--- src/rtl/instr_fetch_unit.sv ---
// ---------------------------------------------------------------------------
// instr_fetch_unit
//
// Purpose:
//   Owns the fetch program counter, issues word reads to instruction memory
//   over a req/ack handshake, buffers returned words in a small prefetch
//   queue and presents them to the core with valid/ready. A redirect from
//   the core flushes the queue and restarts fetch at the new address; a
//   response still in flight at that moment is dropped.
//
// Optional feature (macro IFU_PERF_CNT_EN):
//   Adds fetch_count (delivered instructions, wrapping) and drop_count
//   (discarded memory responses, saturating). Without the macro neither
//   port nor counter exists.
//
// Ports:
//   clk            in   1   system clock, rising edge
//   Reset          in   1   synchronous active-low reset
//   redirect_valid in   1   core requests a fetch restart
//   redirect_pc    in  32   restart address, bits [1:0] ignored
//   imem_req       out  1   read request to instruction memory
//   imem_addr      out 32   word address of the request
//   imem_ack       in   1   memory completes request, imem_rdata valid
//   imem_rdata     in  32   instruction word from memory
//   inst_valid     out  1   inst/PC hold a valid instruction
//   inst_ready     in   1   core accepts inst this cycle
//   inst           out 32   instruction word to core
//   PC             out 32   address of inst
//   fetch_count    out 32   (IFU_PERF_CNT_EN only)
//   drop_count     out 16   (IFU_PERF_CNT_EN only)
// ---------------------------------------------------------------------------
module instr_fetch_unit #(
   parameter logic [31:0] RESET_PC = 32'h0000_0000,
   parameter int          QDEPTH   = 2
) (
   input  logic        clk,
   input  logic        Reset,
   input  logic        redirect_valid,
   input  logic [31:0] redirect_pc,
   output logic        imem_req,
   output logic [31:0] imem_addr,
   input  logic        imem_ack,
   input  logic [31:0] imem_rdata,
   output logic        inst_valid,
   input  logic        inst_ready,
   output logic [31:0] inst,
   output logic [31:0] PC
`ifdef IFU_PERF_CNT_EN
   ,
   output logic [31:0] fetch_count,
   output logic [15:0] drop_count
`endif
);

   localparam int            CW = $clog2(QDEPTH + 1);
   localparam logic [CW-1:0] QD = CW'(QDEPTH);

   typedef enum logic [1:0] {S_IDLE, S_REQ, S_DROP} state_t;

   state_t        state_q, state_d;
   logic [31:0]   fetch_pc_q, fetch_pc_d;
   logic          imem_req_q, imem_req_d;
   logic [31:0]   imem_addr_q, imem_addr_d;
   logic          inst_valid_q, inst_valid_d;
   logic [CW-1:0] count_q, count_d;
   logic [31:0]   q_inst_q [QDEPTH];
   logic [31:0]   q_inst_d [QDEPTH];
   logic [31:0]   q_pc_q   [QDEPTH];
   logic [31:0]   q_pc_d   [QDEPTH];

   logic          push, pop, discard;
   logic [CW-1:0] widx;
   logic [31:0]   redir_pc;
   logic          unused_rpc_lsbs;

   assign redir_pc        = {redirect_pc[31:2], 2'b00};
   assign unused_rpc_lsbs = ^redirect_pc[1:0];

   // Queue and FSM next-state. Redirect wins over pop and push in the same
   // cycle. Entry 0 is always the head so outputs come straight from flops.
   always_comb begin
      state_d      = state_q;
      fetch_pc_d   = fetch_pc_q;
      imem_req_d   = imem_req_q;
      imem_addr_d  = imem_addr_q;
      count_d      = count_q;
      q_inst_d     = q_inst_q;
      q_pc_d       = q_pc_q;
      widx         = '0;

      pop     = inst_valid_q & inst_ready & ~redirect_valid;
      push    = (state_q == S_REQ) & imem_ack & ~redirect_valid;
      discard = imem_ack & ((state_q == S_DROP) |
                            ((state_q == S_REQ) & redirect_valid));

      if (redirect_valid) begin
         count_d = '0;
      end else begin
         if (pop) begin
            for (int i = 0; i < QDEPTH - 1; i++) begin
               q_inst_d[i] = q_inst_q[i+1];
               q_pc_d[i]   = q_pc_q[i+1];
            end
         end
         // After a pop the first free slot moves down by one.
         widx = pop ? (count_q - CW'(1)) : count_q;
         for (int i = 0; i < QDEPTH; i++) begin
            if (push && (CW'(i) == widx)) begin
               q_inst_d[i] = imem_rdata;
               q_pc_d[i]   = fetch_pc_q;
            end
         end
         count_d = count_q + CW'(push) - CW'(pop);
      end

      inst_valid_d = (count_d != '0);

      // Credit is judged on the post-push/pop occupancy, so a new request
      // is only launched if its word is guaranteed a queue slot.
      case (state_q)
         S_IDLE: begin
            if (redirect_valid) begin
               fetch_pc_d = redir_pc;
            end else if (count_d < QD) begin
               state_d     = S_REQ;
               imem_req_d  = 1'b1;
               imem_addr_d = fetch_pc_q;
            end
         end
         S_REQ: begin
            if (redirect_valid) begin
               fetch_pc_d = redir_pc;
               if (imem_ack) begin
                  state_d    = S_IDLE;
                  imem_req_d = 1'b0;
               end else begin
                  state_d = S_DROP;
               end
            end else if (imem_ack) begin
               fetch_pc_d = fetch_pc_q + 32'd4;
               if (count_d < QD) begin
                  imem_addr_d = fetch_pc_q + 32'd4;
               end else begin
                  state_d    = S_IDLE;
                  imem_req_d = 1'b0;
               end
            end
         end
         S_DROP: begin
            // Request stays up until memory answers; that answer is stale.
            if (redirect_valid) begin
               fetch_pc_d = redir_pc;
            end
            if (imem_ack) begin
               state_d    = S_IDLE;
               imem_req_d = 1'b0;
            end
         end
         default: begin
            state_d    = S_IDLE;
            imem_req_d = 1'b0;
         end
      endcase
   end

   always_ff @(posedge clk) begin
      if (!Reset) begin
         state_q      <= S_IDLE;
         fetch_pc_q   <= RESET_PC;
         imem_req_q   <= 1'b0;
         imem_addr_q  <= RESET_PC;
         inst_valid_q <= 1'b0;
         count_q      <= '0;
         for (int i = 0; i < QDEPTH; i++) begin
            q_inst_q[i] <= 32'h0;
            q_pc_q[i]   <= RESET_PC;
         end
      end else begin
         state_q      <= state_d;
         fetch_pc_q   <= fetch_pc_d;
         imem_req_q   <= imem_req_d;
         imem_addr_q  <= imem_addr_d;
         inst_valid_q <= inst_valid_d;
         count_q      <= count_d;
         q_inst_q     <= q_inst_d;
         q_pc_q       <= q_pc_d;
      end
   end

   assign imem_req   = imem_req_q;
   assign imem_addr  = imem_addr_q;
   assign inst_valid = inst_valid_q;
   assign inst       = q_inst_q[0];
   assign PC         = q_pc_q[0];

`ifdef IFU_PERF_CNT_EN
   logic [31:0] fetch_cnt_q;
   logic [15:0] drop_cnt_q;

   always_ff @(posedge clk) begin
      if (!Reset) begin
         fetch_cnt_q <= 32'h0;
         drop_cnt_q  <= 16'h0;
      end else begin
         if (pop) begin
            fetch_cnt_q <= fetch_cnt_q + 32'd1;
         end
         if (discard && (drop_cnt_q != 16'hFFFF)) begin
            drop_cnt_q <= drop_cnt_q + 16'd1;
         end
      end
   end

   assign fetch_count = fetch_cnt_q;
   assign drop_count  = drop_cnt_q;
`else
   logic unused_discard;
   assign unused_discard = discard;
`endif

endmodule

--- config.mk ---
export PLATFORM = ihp-sg13g2
export DESIGN_NAME = instr_fetch_unit
export DESIGN_NICKNAME = d
export VERILOG_FILES = /design/src/rtl/instr_fetch_unit.sv
export SDC_FILE = /design/constraint.sdc
export NUM_CORES = 1
export LEC_CHECK = 0
export BUFFER_PORTS_ARGS = -buffer_cell sg13g2_buf_4
export CORE_MARGIN = 18
export CORE_UTILIZATION = 52
export CTS_CLUSTER_SIZE = 6
export DETAILED_ROUTE_END_ITERATION = 8
export PLACE_DENSITY = 0.78
export SKIP_LAST_GASP = 1
export SLEW_MARGIN = 20
export SYNTH_ARGS = -nofsm -noshare
export SYNTH_HDL_FRONTEND = slang
export SYNTH_SLANG_ARGS = --single-unit
--- constraint.sdc ---
create_clock -name clk -period 1.3 [get_ports clk]
set_clock_uncertainty 0.05 [all_clocks]
set_input_delay 0.13 -clock clk [delete_from_list [all_inputs] [get_ports clk]]
set_output_delay 0.13 -clock clk [all_outputs]
set_load 0.1 [all_outputs]
==> metrics.yaml, run 1 <==
sta:
  relSlewSlack_pct: 90.59
  max_freq_mhz: 691.1
  rsz0062_at_grt: "true"
  whs_ns: 0.02901
  min_period_ns: 1.447
  setup_tns_ns: -9.951
  slew_viol_final: 0
  hold_viol: 0
  drv_fanout: 1
  tightestPinTransition_ns: 0.2359
  setup_viol: 163
  setup_ws_ns: -0.1469
  finalCritPeriodShare_pct: 111.3
final_layout:
  register_area_mm2: 0.009324
  layout_commonest_cell: "tiehi"
  drive_above_1_share_pct: 27.00
  design_area_mm2: 0.02830
  fin_util_pct: 78.77
  multi_input_area_mm2: 0.008435
  fin_nets: 1809
  area_growth_syn_to_layout_pct: 49.71
  fillers: 1343
  final_cells: 1741
  layout_common_cells: "tiehi (190), dfrbpq_1 (181), buf_4 (180)"
  antennaDiodeCount: 0
run_status:
  status: "complete, but fails checks"
  violations: "fanout limit, setup timing"
power:
  p_sw_mw: 3.264
  clock_power_share_pct: 34.7
  internal_power_mw: 12.71
  p_leak_nw: 767.9
  seq_power_share_pct: 52.0
  peakVddDrop_mv: 13.68
  pwr-share-comb_pct: 13.3
  powerDensity_mw_per_mm2: 564.7
  finalPower_mw: 15.98
  switching_share_pct: 20.43
yosys:
  syn_area_per_cell_um2: 16.21
  yosys.area.top_type: "dfrbpq_1"
  yosys_warnings: 1
  ys_ff_latch: 190
  synthFlopType: "dfrbpq_1"
  yosysSeqAreaShare_pct: 49.24
  synth_cell_types: 34
  synth_top_area_share_pct: 49.24
  synth_area_mm2: 0.01890
  synthTopCellsByArea: "dfrbpq_1 (49%), mux2_1 (8.1%), a21oi_1 (6.3%)"
  synthCells: 1166
worst_setup_path:
  crit_type: "flop to flop"
  required_ns: 1.51
  crit_path_end_kind: "flop"
  r2r_cells: 10
  r2r_end: "imem_addr[14]"
  critPathBufInv: 4
  critPathTopFamily: "simple AND/OR/NAND/NOR gates"
  cp_max_fo: 4
  critPathMaxStageDelay_ns: 0.21
  reg2reg_setup_slack_ns: -0.15
  cp_slowest_cell: "and4_2"
  worstPathCellList: "and4_2, nand3_1, buf_4, nor3_2, buf_8, buf_1, buf_8, xnor2_1, and2_1, nor3_2"
  cp-endpoint: "imem_addr[14]"
  crit_path_start: "fetch_pc_q[5]"
  r2r_start: "fetch_pc_q[5]"
  cp.arrival_ns: 1.65
  cp-start-kind: "flop"
  path_depth: 10
clock_tree:
  cts_sinks: 190
  cts_max_level: 5
  clk_pin_slew_worst_paths_ns: 0.03
  cts_tree: "built"
  root_buffer: "buf_8"
  clock_latency_ns: 0.37
  clock_path_buffers: 3
  cts_buffers: 49
place:
  routabilityCongestion: 0.5091
  pre_cts_ws_ns: -0.1348
  portBuffers: 160
  hpwl_um: 32610
  dp.cells: 1582
  dpl-instance-area_mm2: 0.02371
global_routing:
  grt_pass1_wl_um: 69110
  antenna_found_initial: 0
  first_global_vias: 9929
  grt-ovfl-total: 0
  grt_max_degree: 17
  grt.total_usage_pct: 11.45
detailed_routing:
  drcViolationCount: 0
  viasPerCell: 5.680
  dr.pass1.iters: 5
  wire_per_inst_um: 26.44
  drt-total-wl_um: 46040
  drt_first_iter_violations: 630
  ant_nets: 0
  vias: 9889
floorplan:
  coreArea_mm2: 0.03593
  fp.dieH_um: 226.7
  nWellTaps: 0
  start_util_pct: 52.62
  num_rows: 50
  die_area_mm2: 0.05137
  io_pins: 167
  die_x_um: 226.7
worst_hold_path:
  hp-class: "input port to flop"
job:
  maxCapViolations: 0
layer usage:
metal / track usage (%) / up-vias / wire, µm
Metal3: 16.33 / 343 / 17920
Metal2: 30.65 / 4536 / 25740
Metal4: 0.4694 / 4 / 2339
Metal5: 0 / - / 32
Metal1: - / 5006 / -
power groups by stage:
stage | Clock [mW] | Sequential [mW] | Combinational [mW]
2_1_floorplan | 0 | 8.58 | 0.961
3_3_place_gp | 0 | 8.37 | 1.75
3_5_place_dp | 0 | 8.37 | 1.77
4_1_cts | 5.56 | 8.30 | 1.97
5_1_grt | 5.83 | 8.32 | 2.24
6_report | 5.54 | 8.31 | 2.12
tightest hold or removal path, stage by stage:
cell and delay [ns]:
buf_4 0.06, a21o_1 0.10, a22oi_1 0.08, nor2_1 0.04
final cells by class:
type	count	area share, %
clock buffers	50	5.341
clock inverters	2	0.03847
inverters	19	0.3655
multi-input cells	769	29.81
flip-flops and latches	190	32.95
tie cells	194	4.975
repair buffers	517	26.52
cell families (layout without fill, tap and decap cells):
| logic type | count (synthesis) | count (layout) | synth area share (%) |
|---|---|---|---|
| AOI/OAI and AO/OA | 291 | 291 | 14.57 |
| other | 2 | 194 | 0.07679 |
| xor gates and xnor gates | 33 | 33 | 2.534 |
| buffers and inverters | 205 | 588 | 8.841 |
| DFF | 190 | 190 | 49.24 |
| and+or+nand+nor | 361 | 361 | 16.67 |
| muxes | 84 | 84 | 8.063 |
worst min path at each step:
stage                    endpoint  slack [ns]  depth (start not counted)      startpoint
finish              fetch_pc_q[8]        0.03                          4  redirect_pc[8]
global route        fetch_pc_q[8]        0.02                          4  redirect_pc[8]
CTS                 fetch_pc_q[8]       0.007                          4  redirect_pc[8]
detailed placement   imem_addr[6]        0.24                          2    imem_addr[6]
global placement     imem_addr[6]        0.25                          2    imem_addr[6]
floorplan           fetch_pc_q[2]        0.19                          2  redirect_pc[2]
registers in the layout, indices dropped and copies added, names as in the netlist:
register    flops
imem_addr      30
q_pc_q         30
q_inst_q       32
fetch_pc_q     30
count_q         2
imem_req        1
state_q         2
inst_valid      1
PC             30
inst           32
Yosys cell counts, types with 3 or more instances:
| library cell | instances |
|---|---|
| a21o_1 | 17 |
| a21oi_1 | 132 |
| a221oi_1 | 4 |
| a22oi_1 | 17 |
| and2_1 | 103 |
| and3_1 | 8 |
| and4_1 | 3 |
| buf_1 | 136 |
| buf_2 | 35 |
| buf_4 | 10 |
| buf_8 | 5 |
| dfrbpq_1 | 190 |
| inv_1 | 19 |
| mux2_1 | 84 |
| nand2_1 | 43 |
| nand2b_1 | 8 |
| nand3_1 | 19 |
| nand4_1 | 10 |
| nor2_1 | 102 |
| nor2b_1 | 8 |
| nor3_1 | 34 |
| nor4_1 | 10 |
| o21ai_1 | 121 |
| or3_1 | 3 |
| xnor2_1 | 22 |
| xor2_1 | 11 |
what timing repair did:
item	CTS	global route
endpoints found under the setup margin	172	185
setup buffers	29	31
hold endpoints to repair	90	0
hold buffers	52	0
resized for setup	103	132
pin swaps	44	64
gates cloned	0	0
No activity file was read; power rests on OpenSTA's default activity.
==> run 2, diff against run 1 <==
--- a/config.mk
+++ b/config.mk
@@ -5,12 +5,15 @@
 export SDC_FILE = /design/constraint.sdc
 export NUM_CORES = 1
 export LEC_CHECK = 0
+export ABC_AREA = 1
 export BUFFER_PORTS_ARGS = -buffer_cell sg13g2_buf_4
+export CELL_PAD_IN_SITES_DETAIL_PLACEMENT = 0
+export CELL_PAD_IN_SITES_GLOBAL_PLACEMENT = 1
 export CORE_MARGIN = 18
-export CORE_UTILIZATION = 52
+export CORE_UTILIZATION = 40
 export CTS_CLUSTER_SIZE = 6
 export DETAILED_ROUTE_END_ITERATION = 8
-export PLACE_DENSITY = 0.78
+export PLACE_DENSITY_LB_ADDON = 0.1
 export SKIP_LAST_GASP = 1
 export SLEW_MARGIN = 20
 export SYNTH_ARGS = -nofsm -noshare
==> metrics.yaml, run 2 <==
yosys:
  synth-compound-area-share_pct: 25.83
  yosys.area.top_type: "dfrbpq_1"
  yosys_warnings: 1
  synthFlopType: "dfrbpq_1"
  yosys-top-cells-count: "o21ai_1 (241), a21oi_1 (234), dfrbpq_1 (190)"
  synth_area_mm2: 0.01761
  synthCells: 1178
  yosysSeqAreaShare_pct: 52.86
  synth_cell_types: 28
  synth_simple_gate_area_share_pct: 8.667
  muxShareOfSynthArea_pct: 0
  ys_ff_latch: 190
  synth_comb_area_leader: "compound AO/OA/AOI/OAI gates"
  synth_top_area_share_pct: 52.86
  synthTopCellsByArea: "dfrbpq_1 (53%), o21ai_1 (12%), a21oi_1 (12%)"
  synth_xor_xnor_area_share_pct: 1.731
  yosysMostFrequentCell: "o21ai_1"
  syn_area_per_cell_um2: 14.95
run_status:
  status: "complete, but fails checks"
  violations: "fanout limit, setup timing"
clock_tree:
  cts_sinks: 190
  cts_tree: "built"
  cts_buffers: 49
  clock_latency_ns: 0.37
  clk_pin_slew_worst_paths_ns: 0.03
  root_buffer: "buf_8"
  cts_max_level: 5
  clock_path_buffers: 3
detailed_routing:
  drt_first_iter_violations: 341
  dr.pass1.iters: 4
  ant_nets: 0
  wire_per_inst_um: 22.38
  wl_metal2_um: 20510
  viasPerCell: 5.151
  vias: 9081
  wl_metal4_um: 286
  metal3_length_um: 18670
  drt-total-wl_um: 39460
  drcViolationCount: 0
sta:
  relSlewSlack_pct: 91.14
  whs_ns: 0.008384
  setup_viol: 116
  rsz0062_at_grt: "true"
  tightestPinTransition_ns: 0.2222
  finalCritPeriodShare_pct: 171.6
  min_period_ns: 2.230
  max_freq_mhz: 448.4
  drv_fanout: 1
  slew_viol_final: 0
  setup_ws_ns: -0.9302
  hold_viol: 0
power:
  seq_power_share_pct: 51.6
  peakVddDrop_mv: 12.48
  p_leak_nw: 1236
  p_sw_mw: 3.340
  internal_power_mw: 12.83
  finalPower_mw: 16.17
  clock_power_share_pct: 34.3
  pwr-share-comb_pct: 14.0
  powerDensity_mw_per_mm2: 580.5
  switching_share_pct: 20.66
final_layout:
  antennaDiodeCount: 0
  area_growth_syn_to_layout_pct: 58.18
  drive_above_1_share_pct: 24.56
  layout_commonest_cell: "o21ai_1"
  fin_nets: 1830
  fin_util_pct: 64.01
  layout_common_cells: "o21ai_1 (241), a21oi_1 (224), tiehi (190)"
floorplan:
  start_util_pct: 40.47
  nWellTaps: 0
  die_area_mm2: 0.06042
  io_pins: 167
  coreArea_mm2: 0.04351
  die_x_um: 245.8
  fp.dieH_um: 245.8
  num_rows: 55
global_routing:
  grt.total_usage_pct: 8.440
  grt_pass1_wl_um: 61290
  antenna_found_initial: 0
  grt_max_degree: 17
  grt-ovfl-total: 0
  first_global_vias: 9660
worst_setup_path:
  cp.arrival_ns: 2.43
  cp-start-kind: "flop"
  required_ns: 1.50
  cp_max_fo: 4
  crit_type: "flop to flop"
  crit_path_end_kind: "flop"
place:
  hpwl_um: 29170
  routabilityCongestion: 0.5193
  portBuffers: 160
job:
  maxCapViolations: 0
worst_hold_path:
  hp-class: "input port to flop"
==> run 2: worst paths after layout <==
check,startpoint,to,slack [ns],depth (start not counted)
worst max-delay path,fetch_pc_q[3],imem_addr[29],-0.93,17
worst min-delay path,redirect_pc[15],fetch_pc_q[15],0.008,5
worst max register to register,fetch_pc_q[3],imem_addr[29],-0.93,17
worst min register to register,q_pc_q[11],q_pc_q[11],0.24,2
==> run 2: final cells by class <==
type	instances	area, µm²
fillers	2198	15660
flip-flops and latches	190	9315
repair buffers	506	8368
multi-input cells	704	6574
clock buffers	51	1519
tie cells	194	1408
inverters	116	656.8
clock inverters	2	10.89
==> run 2: metrics by stage <==
step                      TNS [ns]  cell area [µm²]  std cells  setup slack [ns]
after global placement      -34.57            22630       1597           -0.8971
final                       -33.17            27850       1763           -0.9302
after CTS                   -48.75            25770       1755           -0.9132
after global routing        -53.83            27850       1763            -1.163
after floorplan             -34.55            19350       1370            -1.298
after detailed placement    -38.44            22640       1599           -0.9376
==> run 2: cell families (layout without fill, tap and decap cells) <==
logic type | count (synthesis) | after routing
compound gates | 492 | 492
xor+xnor | 21 | 21
buf+inv | 282 | 675
flops | 190 | 190
other cells | 2 | 194
simple gates | 191 | 191
==> run 2: worst max-delay path, cell delays in order, from the launching register on <==
cell and delay [ns]:
dfrbpq_2 0.19, nand2_2 0.06, nor3_2 0.09, nand4_1 0.16, nor3_2 0.11, nand4_1 0.15, nor3_2 0.11, nand3_1 0.15
nor3_2 0.10, nand3_1 0.09, buf_4 0.10, nor2_2 0.05, nand3_1 0.13, nor3_2 0.18, nand2_2 0.08, xnor2_1 0.11
a21o_1 0.13, a21oi_2 0.06
==> run 2: power groups by stage <==
| stage | Clock (mW) | Combinational (mW) | Sequential, mW |
|---|---|---|---|
| 6_report | 5.55 | 2.27 | 8.35 |
| 5_1_grt | 5.92 | 2.43 | 8.37 |
| 4_1_cts | 5.65 | 2.10 | 8.35 |
| 3_5_place_dp | 0 | 1.89 | 8.42 |
| 3_3_place_gp | 0 | 1.89 | 8.42 |
| 2_1_floorplan | 0 | 1.00 | 8.67 |
==> run 2: repair_timing <==
item                       CTS  global route
resized for setup           32           205
setup buffers               48            44
hold endpoints to repair    96             0
pin swaps                   20            87
setup endpoints to repair  174           189
hold buffers                62             0
==> run 2: per-layer routing <==
layer	share of wire [%]	up-vias	global-route usage, %
Metal1	-	5019	-
Metal2	52	3999	19.42
Metal3	47	63	14.74
Metal4	0.72	0	0.05747
Metal5	0	-	0
==> run 3, diff against run 2 <==
--- a/config.mk
+++ b/config.mk
@@ -5,14 +5,15 @@
 export SDC_FILE = /design/constraint.sdc
 export NUM_CORES = 1
 export LEC_CHECK = 0
-export ABC_AREA = 1
+export ABC_AREA = 0
 export BUFFER_PORTS_ARGS = -buffer_cell sg13g2_buf_4
 export CELL_PAD_IN_SITES_DETAIL_PLACEMENT = 0
 export CELL_PAD_IN_SITES_GLOBAL_PLACEMENT = 1
 export CORE_MARGIN = 18
-export CORE_UTILIZATION = 40
+export CORE_UTILIZATION = 42
 export CTS_CLUSTER_SIZE = 6
 export DETAILED_ROUTE_END_ITERATION = 8
+export MAX_ROUTING_LAYER = Metal4
 export PLACE_DENSITY_LB_ADDON = 0.1
 export SKIP_LAST_GASP = 1
 export SLEW_MARGIN = 20
==> metrics.yaml, run 3 (synthesis gave the netlist of run 1 again) <==
floorplan:
  nWellTaps: 0
  die_area_mm2: 0.06158
  fp.dieH_um: 248.1
  num_rows: 55
  start_util_pct: 42.95
  die_x_um: 248.1
  io_pins: 167
  coreArea_mm2: 0.04401
detailed_routing:
  wl_metal4_um: 634
  drcViolationCount: 0
  viasPerCell: 5.301
  drt-total-wl_um: 44360
  ant_nets: 0
  wl_metal2_um: 24410
  dr.pass1.iters: 4
  route.top_layer_used: "Metal4"
  wire_per_inst_um: 25.19
  metal3_length_um: 19310
  drt_first_iter_violations: 385
  vias: 9335
power:
  powerDensity_mw_per_mm2: 545.2
  finalPower_mw: 16.04
  peakVddDrop_mv: 15.12
  p_leak_nw: 1188
place:
  portBuffers: 160
  dp.cells: 1583
  routabilityCongestion: 0.6181
  dpl-instance-area_mm2: 0.02386
  hpwl_um: 33150
worst_setup_path:
  cp-start-kind: "flop"
  cp_max_fo: 7
  r2r_cells: 9
  crit_type: "flop to flop"
  crit_path_end_kind: "flop"
  cp.arrival_ns: 1.61
  required_ns: 1.50
sta:
  setup_viol: 77
  relSlewSlack_pct: 88.79
  min_period_ns: 1.416
  tightestPinTransition_ns: 0.2811
  setup_ws_ns: -0.1158
  slew_viol_final: 0
  hold_viol: 0
  rsz0062_at_grt: "true"
  max_freq_mhz: 706.3
  drv_fanout: 1
  finalCritPeriodShare_pct: 108.9
global_routing:
  first_global_vias: 9893
  antenna_found_initial: 0
  grt-ovfl-total: 0
  grt.total_usage_pct: 12.71
  grt_max_degree: 17
  grt_pass1_wl_um: 66360
worst_hold_path:
  hp-class: "input port to flop"
  min_path_cells: 4
clock_tree:
  cts_tree: "built"
  clock_path_buffers: 3
  cts_max_level: 5
  cts_sinks: 190
  clk_pin_slew_worst_paths_ns: 0.03
  cts_buffers: 49
  root_buffer: "buf_8"
  clock_latency_ns: 0.37
final_layout:
  design_area_mm2: 0.02942
  layout_common_cells: "tiehi (190), dfrbpq_1 (183), buf_1 (178)"
  fin_nets: 1829
  layout_commonest_cell: "tiehi"
  drive_above_1_share_pct: 30.15
  antennaDiodeCount: 0
  fin_util_pct: 66.85
  area_growth_syn_to_layout_pct: 55.64
  final_cells: 1761
job:
  maxCapViolations: 0
run_status:
  status: "complete, but fails checks"
  violations: "fanout limit, setup timing"
==> run 3: cell count changes in the layout (fill, tap and decap cells not counted), sizes merged, moves of 84 or more <==
cell,previous run,this run
a21oi,236,132
and2,2,103
inv,118,21
mux2,0,84
nand2,131,44
o21ai,241,121
==> run 3: worst max-delay path, stage by stage, from the launching register on <==
cell	delay [ns]
dfrbpq_2	0.19
nand4_1	0.14
buf_2	0.12
nor4_2	0.15
nand4_1	0.15
buf_4	0.15
buf_4	0.09
o21ai_1	0.09
a21o_1	0.13
a21oi_1	0.06
==> run 3: layout make-up <==
type,instances,area [µm²]
clock buffer,50,1511
clock inverter,2,10.89
fill,2114,14590
inverter,19,103.4
multi-input combinational,769,8762
sequential,190,9321
tie,194,1408
timing repair buffer,537,8305
==> run 3: power by group <==
part           internal, mW  switching (mW)  total, mW
Combinational         0.900            1.28       2.18
Sequential             8.21           0.104       8.31
Clock                  3.67            1.89       5.55
Total                  12.8            3.27       16.0
==> run 3: per-layer routing <==
layer,vias up,GRT usage (%)
Metal1,5046,-
Metal2,4183,22.80
Metal3,106,14.76
Metal4,0,0
Metal5,-,-
==> run 3: per-stage QoR <==
stage	setup slack (ns)	TNS, ns	hold WS, ns
after floorplan	-0.09324	-3.446	0.1939
after global placement	-0.08809	-3.691	0.2492
after detailed placement	-0.1410	-6.306	0.2526
after CTS	-0.1016	-1.640	0.001052
after global routing	-0.1823	-16.66	0.01743
final	-0.1158	-2.019	0.03213
==> run 3: path summary, 6_finish.rpt <==
path,from,endpoint,slack (ns)
setup / recovery,fetch_pc_q[24],fetch_pc_q[29],-0.12
hold / removal,redirect_pc[23],fetch_pc_q[23],0.03
setup reg to reg,fetch_pc_q[24],fetch_pc_q[29],-0.12
hold reg to reg,imem_addr[5],imem_addr[5],0.25
==> run 3: timing repair <==
action / in CTS / in global routing
setup endpoints to repair: 153 / 184
endpoints found under the hold margin: 84 / 0
hold buffers: 52 / 0
resized for setup: 57 / 266
pin swaps: 49 / 141
gates cloned: 0 / 0
setup buffers: 18 / 62
